[src/rtl/cosim_mmio_arbiter_pkg.sv]
// MMIO event bundle shared by the device taps, FIFOs and the cosim channel.
package MMIOStruct;

    typedef struct packed {
        logic        store;
        logic [2:0]  len;
        logic [31:0] val;
        logic [31:0] addr;
    } MMIOPack;

    typedef struct packed {
        logic [2:0]  len;
        logic [31:0] val;
        logic [31:0] addr;
    } MMIOData;

    localparam int MMIO_NSRC = 4;

    typedef logic [1:0] MMIOSrcIdx;

    function automatic MMIOData mmio_strip(input MMIOPack p);
        return '{len: p.len, val: p.val, addr: p.addr};
    endfunction

endpackage

[src/rtl/cosim_mmio_arbiter_fifo.sv]
// Per-source event FIFO: circular buffer with occupancy counter.
module cosim_mmio_fifo
    import MMIOStruct::*;
#(
    parameter int DEPTH = 4
) (
    input  logic    clk,
    input  logic    rst,
    input  logic    i_push,
    input  logic    i_pop,
    input  MMIOData i_data,
    output MMIOData o_data,
    output logic    o_full,
    output logic    o_empty
);

    localparam int AW = $clog2(DEPTH);

    MMIOData        r_mem [DEPTH];
    logic [AW-1:0]  r_wptr;
    logic [AW-1:0]  r_rptr;
    logic [AW:0]    r_count;

    assign o_data  = r_mem[r_rptr];
    assign o_full  = (r_count == (AW+1)'(DEPTH));
    assign o_empty = (r_count == '0);

    // Storage carries no reset; occupancy alone decides validity.
    always_ff @(posedge clk) begin
        if (i_push) begin
            r_mem[r_wptr] <= i_data;
        end
    end

    always_ff @(posedge clk or posedge rst) begin
        if (rst) begin
            r_wptr  <= '0;
            r_rptr  <= '0;
            r_count <= '0;
        end else begin
            if (i_push) begin
                r_wptr <= r_wptr + 1'b1;
            end
            if (i_pop) begin
                r_rptr <= r_rptr + 1'b1;
            end
            case ({i_push, i_pop})
                2'b10:   r_count <= r_count + 1'b1;
                2'b01:   r_count <= r_count - 1'b1;
                default: r_count <= r_count;
            endcase
        end
    end

endmodule

[src/rtl/cosim_mmio_arbiter.sv]
// Serialises device MMIO stores onto the cosim channel via per-source
// FIFOs and a round-robin grant into a registered valid/ready slot.
module cosim_mmio_arbiter
    import MMIOStruct::*;
#(
    parameter int DEPTH = 4
) (
    input  logic       clk,
    input  logic       rst,
    input  MMIOPack    timer_mmio,
    input  MMIOPack    disp_mmio,
    input  MMIOPack    uart_mmio,
    input  MMIOPack    mmuer_mmio,
    input  logic       cosim_ready,
    output MMIOPack    cosim_mmio,
    output logic [3:0] overflow,
    output logic       busy
);

    MMIOPack   w_src   [MMIO_NSRC];
    MMIOData   w_head  [MMIO_NSRC];
    logic [3:0] w_full;
    logic [3:0] w_empty;
    logic [3:0] w_req;
    logic [3:0] w_push;
    logic [3:0] w_pop;
    logic       w_free;
    logic       w_take;
    MMIOSrcIdx  w_grant;
    MMIOSrcIdx  w_idx;

    MMIOPack    r_out;
    MMIOSrcIdx  r_rr_ptr;
    logic [3:0] r_overflow;

    assign w_src[0] = timer_mmio;
    assign w_src[1] = disp_mmio;
    assign w_src[2] = uart_mmio;
    assign w_src[3] = mmuer_mmio;

    assign w_req  = ~w_empty;
    assign w_free = !r_out.store || cosim_ready;
    assign w_take = w_free && (|w_req);

    // Scan from the farthest offset down so the nearest requester wins.
    always_comb begin
        w_grant = r_rr_ptr;
        w_idx   = r_rr_ptr;
        for (int k = MMIO_NSRC - 1; k >= 0; k--) begin
            w_idx = r_rr_ptr + MMIOSrcIdx'(k);
            if (w_req[w_idx]) begin
                w_grant = w_idx;
            end
        end
    end

    for (genvar i = 0; i < MMIO_NSRC; i++) begin : g_src
        assign w_pop[i]  = w_take && (w_grant == MMIOSrcIdx'(i));
        assign w_push[i] = w_src[i].store && (!w_full[i] || w_pop[i]);

        cosim_mmio_fifo #(
            .DEPTH (DEPTH)
        ) u_fifo (
            .clk     (clk),
            .rst     (rst),
            .i_push  (w_push[i]),
            .i_pop   (w_pop[i]),
            .i_data  (mmio_strip(w_src[i])),
            .o_data  (w_head[i]),
            .o_full  (w_full[i]),
            .o_empty (w_empty[i])
        );
    end

    always_ff @(posedge clk or posedge rst) begin
        if (rst) begin
            r_out      <= '0;
            r_rr_ptr   <= '0;
            r_overflow <= '0;
        end else begin
            if (w_take) begin
                r_out.store <= 1'b1;
                r_out.len   <= w_head[w_grant].len;
                r_out.val   <= w_head[w_grant].val;
                r_out.addr  <= w_head[w_grant].addr;
                r_rr_ptr    <= w_grant + 1'b1;
            end else if (w_free) begin
                r_out.store <= 1'b0;
            end
            for (int i = 0; i < MMIO_NSRC; i++) begin
                if (w_src[i].store && !w_push[i]) begin
                    r_overflow[i] <= 1'b1;
                end
            end
        end
    end

    assign cosim_mmio = r_out;
    assign overflow   = r_overflow;
    assign busy       = (|w_req) || r_out.store;

endmodule

[config.mk]
export PLATFORM = ihp-sg13g2
export DESIGN_NAME = cosim_mmio_arbiter
export DESIGN_NICKNAME = d
export VERILOG_FILES = /design/src/rtl/cosim_mmio_arbiter_pkg.sv /design/src/rtl/cosim_mmio_arbiter_fifo.sv /design/src/rtl/cosim_mmio_arbiter.sv
export SDC_FILE = /design/constraint.sdc
export NUM_CORES = 1
export LEC_CHECK = 0
export ABC_CLOCK_PERIOD_IN_PS = 3200
export BUFFER_PORTS_ARGS = -buffer_cell sg13g2_buf_2
export CORE_MARGIN = 20
export CORE_UTILIZATION = 50
export DETAILED_ROUTE_END_ITERATION = 12
export PLACE_DENSITY = 0.79
export SYNTH_ARGS = -nofsm -noshare
export SYNTH_HDL_FRONTEND = slang
export SYNTH_HIERARCHICAL = 1
export SYNTH_SLANG_ARGS = --single-unit
[constraint.sdc]
create_clock -name clk -period 3.2 [get_ports clk]
set_clock_uncertainty 0.2 [all_clocks]
set_input_delay 0.64 -clock clk [delete_from_list [all_inputs] [get_ports clk]]
set_output_delay 0.64 -clock clk [all_outputs]
set_load 0.005 [all_outputs]
* Yosys cells after proc, flatten, opt, wreduce, memory -nomap -nowiden
Memories as Yosys holds them, arrays and structs flattened. Index checks and enable logic that the tools add are counted.
Storage, ports and cells: flip-flop bits (word level) 102, bits in writable memories 1072, bits of input ports 275, output and inout bits 73, logic and storage cells 135, memories kept 4
Memory list:
- g_src[0].u_fifo.r_mem | words 4, bits a word 67, read ports 1, clocked after memory_dff 0, wr ports 1, line cosim_mmio_arbiter_fifo.sv:19 | MMIOData r_mem [DEPTH];
- g_src[1].u_fifo.r_mem | words 4, bits a word 67, read ports 1, clocked after memory_dff 0, wr ports 1, line cosim_mmio_arbiter_fifo.sv:19
- g_src[2].u_fifo.r_mem | words 4, bits a word 67, read ports 1, clocked after memory_dff 0, wr ports 1, line cosim_mmio_arbiter_fifo.sv:19
- g_src[3].u_fifo.r_mem | words 4, bits a word 67, read ports 1, clocked after memory_dff 0, wr ports 1, line cosim_mmio_arbiter_fifo.sv:19
Cells by class: add/subtract/negate cells 20, $lt $le $gt $ge 5, eq/ne operators 15, multiplexer cells 29, bitwise gates (word level) 2, reduce and logical (&&, ||, !) cells 39
Operator list (count):
- $bmux W67 S2 | 1
- $mux W67 | 2
- $pmux W3 S2 | 4
- $add A2 B1 Y2 const B | 10
- $mux W1 | 14
- $logic_and A1 B1 Y1 | 13
- $add A3 B1 Y3 const B | 4
- $eq A2 B2 Y1 const B | 6
- $eq A3 B3 Y1 const B | 4
- $logic_not A3 Y1 | 4
- $lt A2 B3 Y1 const B | 4
- $sub A3 B1 Y3 const B | 4
- $eq A2 B1 Y1 const B | 5
- $reduce_bool A2 Y1 | 5
- $logic_not A1 Y1 | 9
- $bmux W1 S2 | 4
- $mux W2 | 4
- $logic_or A1 B1 Y1 | 6
- $add A2 B2 Y2 const B | 2
- $not A4 Y4 | 1
- $reduce_or A4 Y1 | 1
- $ge A3 B3 Y1 const B | 1
- $not A2 Y3 | 1
- $logic_not A2 Y1 | 1

* Depth between registers and ports, before layout
word-level depth 14, depth in mapped cells 17, depth with buffers taken out 9

* Modules after synthesis
Netlist, hierarchy kept.
By module, submodules not included:
- cosim_mmio_fifo | times used 4, cells each 686, area each 22288.1 µm², sequential area each 13471.9 µm²
- cosim_mmio_arbiter | times used 1, cells each 734, area each 10754.9 µm², sequential area each 3625.2 µm²

* Least setup slack after synthesis
Ideal clock, no wire load.
kind input to register, start point in cosim_ready, end point mem g_src[1].u_fifo/r_mem[0][18] in the netlist's numbering, setup time 0.122 ns, arrival time 1.991 ns, required time 2.878 ns, path slack 0.888 ns, stages 13, path buffers 5, cell sequence inv_1 a22oi_1 buf_8 nand4_1 nand2b_2 a21oi_1 buf_16 inv_2 nor3_2 buf_8 buf_16 buf_16 mux2_1
On the way: cells in the longest elaborated chain, start to end 7
Ends and longest elaborated chain:
- start: declaration | line cosim_mmio_arbiter.sv:14 | input logic cosim_ready,
- $logic_or A1 B1 Y1 | line cosim_mmio_arbiter.sv:42 | assign w_free = !r_out.store || cosim_ready;
- $logic_and A1 B1 Y1 | line cosim_mmio_arbiter.sv:43 | assign w_take = w_free && (|w_req);
- $logic_and A1 B1 Y1 | line cosim_mmio_arbiter.sv:58 | assign w_pop[i] = w_take && (w_grant == MMIOSrcIdx'(i));
- $logic_or A1 B1 Y1 | line cosim_mmio_arbiter.sv:59 | assign w_push[i] = w_src[i].store && (!w_full[i] || w_pop[i]);
- $logic_and A1 B1 Y1 | line cosim_mmio_arbiter.sv:59
- net w_push[1] | line cosim_mmio_arbiter.sv:25 | logic [3:0] w_push;
- $mux W1 | line cosim_mmio_arbiter_fifo.sv:30 | if (i_push) begin
- $mux W1 (implied by the code) | line cosim_mmio_arbiter_fifo.sv:31 | r_mem[r_wptr] <= i_data;
- end: declaration | line cosim_mmio_arbiter_fifo.sv:19
The timed path passes the listed nets, and every way through them passes these cells.

* Worst setup path after layout
start point reg g_src[3].u_fifo.r_count[0], end point mem g_src[0].u_fifo/r_mem[2][13] in the netlist's numbering
On the way: cells in the longest elaborated chain, start to end 14, elaborated cells on any way between the ends 22, classes of those cells 14 x mux; 1 x bitwise; 7 x reduce/logical
Ends and longest elaborated chain:
- start: declaration | line cosim_mmio_arbiter_fifo.sv:22 | logic [AW:0] r_count;
- start signal: assignment | line cosim_mmio_arbiter_fifo.sv:48 | 2'b10: r_count <= r_count + 1'b1;
- start signal: assignment | line cosim_mmio_arbiter_fifo.sv:49 | 2'b01: r_count <= r_count - 1'b1;
- start signal: assignment | line cosim_mmio_arbiter_fifo.sv:50 | default: r_count <= r_count;
- $logic_not A3 Y1 (*) | line cosim_mmio_arbiter_fifo.sv:26 | assign o_empty = (r_count == '0);
- net w_empty[3] | line cosim_mmio_arbiter.sv:23 | logic [3:0] w_empty;
- $not A4 Y4 (*) | line cosim_mmio_arbiter.sv:41 | assign w_req = ~w_empty;
- $bmux W1 S2 | line cosim_mmio_arbiter.sv:51 | if (w_req[w_idx]) begin
- $mux W1 (implied by the code) | line cosim_mmio_arbiter.sv:51
- $mux W2 (4 in series) | line cosim_mmio_arbiter.sv:51
- $logic_not A2 Y1 | line cosim_mmio_arbiter.sv:58
- $logic_and A1 B1 Y1 (*) | line cosim_mmio_arbiter.sv:58
- $logic_or A1 B1 Y1 (*) | line cosim_mmio_arbiter.sv:59
- $logic_and A1 B1 Y1 (*) | line cosim_mmio_arbiter.sv:59
- net w_push[0] | line cosim_mmio_arbiter.sv:25
- $mux W1 (*) | line cosim_mmio_arbiter_fifo.sv:30
- $mux W1 (implied by the code) (*) | line cosim_mmio_arbiter_fifo.sv:31
- end: declaration | line cosim_mmio_arbiter_fifo.sv:19
Mark *: on every way through the listed nets, which the timed path passes. The rest lies on a longest branch. The select of a mux whose other input is x is not followed.

==> summary.txt <==
Cells and area
  • ANT cells: 0
  • Final nets: 5499
  • Layout area overhead: 18.26%
  • Core Util, Final: 59.85%
  • Most frequent cells in the layout: 1174 x dfrbpq_1, 1120 x mux2_1, 1072 x tiehi
  • Share of layout cells above drive strength 1: 12.41%
  • Most common cell after layout, fill and taps aside: dfrbpq_1

CTS
  • H-tree depth: 5
  • # clock sinks: around 1.2k
  • CTS root buf: buf_16
  • Clk Latency, worst-skew pair: 420 ps
  • Clock slew at reported path FFs: 20 ps
  • Max Root-Sink Buffers: 4
  • Total CTS buffers: a little under 200
  • CTS tree: built
  • Hold Buf Count CTS: 0
  • Setup bufs post-CTS: 0
  • Post-CTS Resized: 0

Routing
  • DR vias: ~32k
  • Vias per cell: ~6.2
  • DR WL/cell: around 38 um
  • ANT nets after route: 0
  • Iter 0 DRT Violations: about 1.8k
  • DRC: 0
  • First-pass DRT Iterations: 5
  • Final wirelength: between 150 and 200 mm

Logic synthesis
  • Top FF cell, synth: dfrbpq_1
  • Post-synthesis mux area share: 30.56%
  • Post-synthesis compound-gate area fraction: under 10%
  • Yosys reg bits: 1174
  • Largest family of logic cells by synthesized area: multiplexers
  • Area share of xor/xnor cells in the synthesized design: 0.4649%
  • Synthesized area: 0.09991 mm^2
  • Seq/Total Area, Yosys: between 50% and 60%
  • Simple-gate share of the synthesized area: 2.486%
  • Syn Inst Count: between 3k and 4k
  • Average instance area after synthesis: between 20 and 30 um^2
  • Yosys Warn Count: 7
  • Cell variety after synth: 34

Die
  • Io pins: approximately 350
  • Core region area: around 0.20 mm^2
  • Die Wd: 487.0 um
  • Row count: between 100 and 150
  • Die H: 487.0 um
  • Num tapcells: 0
  • Die area: approximately 0.24 mm^2
  • Starting density of the core: roughly 51%

Worst setup path
  • Critical R2R Launch: g_src[3].u_fifo/r_count[0]
  • Worst Path Arrival: ~3100 ps
  • CP Capture Point: g_src[0].u_fifo/r_mem[2][13]
  • R2r setup slk: around 170 ps
  • CP startpoint: g_src[3].u_fifo/r_count[0]
  • Critical R2R Capture: g_src[0].u_fifo/r_mem[2][13]
  • CP Capture Type: register
  • Critical Path RT: ~3300 ps
  • Worst setup SP type: register
  • Depth of the worst register-to-register path: 11
  • Crit path kind: reg2reg
  • CP max FO: 8

Global routing
  • Global-route wire length before repair: between 200 and 300 mm
  • Total GRT Usage: 10.60%
  • Largest net degree at the start of global routing: 17
  • Initial antenna violation count: 0
  • Vias in the first global route: between 30k and 40k
  • GRT overflow: 0

Placement
  • Place WS: 187.5 ps
  • # port buffers: between 300 and 400
  • Gp weighted congestion: about 0.51
  • HPWL after DPL: around 160 mm

STA
  • Setup TNS: 0 ps
  • Final WS setup: between 150 and 200 ps
  • Fmax achieved: approximately 0.33 GHz
  • Final Hold Vio Count: 0
  • Max-fanout violation count: 1
  • Slew margin rel.: 72.36%
  • Crit path time final: ~3000 ps
  • Worst-margin pin slew: roughly 700 ps
  • RSZ-0062 raised after global routing: false
  • Final Cycle Share: around 95%
  • # setup viols final: 0
  • Slew Limit Fails: 0

Pwr
  • Pwr Total: ~66 mW
  • Worst vdd ir: between 10000 and 15000 uV
  • PwrDens: about 560 mW/mm^2
  • P_leak: about 6000 nW

Outcome
  • Failing checks: max-fanout violations
  • Status: complete, but fails checks

Job
  • Max Cap Viol: 0

Min path
  • Hold WC Path Type: reg2reg
[final cells by class]
| class | count | area [um^2] |
|---|---|---|
| timing repair buffer | 775 | 6521 |
| tie | 1072 | 7780 |
| sequential | 1174 | 57510 |
| multi-input combinational | 1918 | 36370 |
| inverter | 87 | 480.8 |
| clock buffer | 209 | 9480 |
| fill | 9022 | 79270 |
| clock inverter | 1 | 7.258 |
[through the flow]
step	instance area [um^2]	instances	hold slack [ps]
final	118200	5236	93.20
after global routing	118200	5236	112.1
after CTS	118100	5236	94.95
after detailed placement	108700	5026	86.55
after global placement	108700	5026	80.69
after floorplan	107700	4546	67.01
[Yosys cell counts, drive strengths merged (26+ instances only)]
library cell / instances / share of area (%)
dfrbpq: 1174 / 58
mux2: 1120 / 20
buf: 295 / 5.5
mux4: 268 / 10
nand3: 97 / 0.88
a221oi: 91 / 1.3
inv: 87 / 0.48
a22oi: 76 / 0.83
and2: 40 / 0.36
nand2b: 31 / 0.29
a21o: 29 / 0.37
a21oi: 28 / 0.25
nand4: 26 / 0.28
[how the worst min path moves through the flow]
stage,start,endpoint,slack [ps],cells after the start
3_5_place_dp,overflow[3],overflow[3],90,2
4_1_cts,overflow[3],overflow[3],90,2
5_1_grt,overflow[3],overflow[3],110,2
6_report,overflow[3],overflow[3],90,2
2_1_floorplan,overflow[3],overflow[3],70,2
3_3_place_gp,overflow[3],overflow[3],80,2
[registers in the layout (all words and copies together) (netlist names)]
signal                count
r_rr_ptr                  2
cosim_mmio               68
g_src.u_fifo/r_mem     1072
g_src.u_fifo/r_wptr       8
g_src.u_fifo/r_rptr       8
overflow                  4
g_src.u_fifo/r_count     12
[critical path, cell delays in order (launching register included)]
cell      delay (ps)
dfrbpq_1         210
nor3_1           390
buf_1            230
nand3b_1         100
a21o_1           120
nand3b_1         120
a21oi_1          220
nor2b_1          370
nand3b_1         270
buf_1            230
buf_1            250
mux2_1           190
[cell families after synthesis]
logic type | Yosys count
muxes | 1388
DFF | 1174
buffers and inverters | 382
and+or+nand+nor | 262
AOI/OAI and AO/OA | 236
xor gates and xnor gates | 32
other | 4
[layer usage]
layer	track usage (%)	wire, um
Metal5	0	162
Metal3	18.09	93010
Metal4	0.05946	3778
Metal2	24.85	101700
[power by group]
part / switching [mW] / internal, mW
sequential: 2.83 / 30.1
clock: 4.55 / 9.50
combinational: 8.22 / 11.0
total: 15.6 / 50.7
No activity file was read; power rests on OpenSTA's default activity.
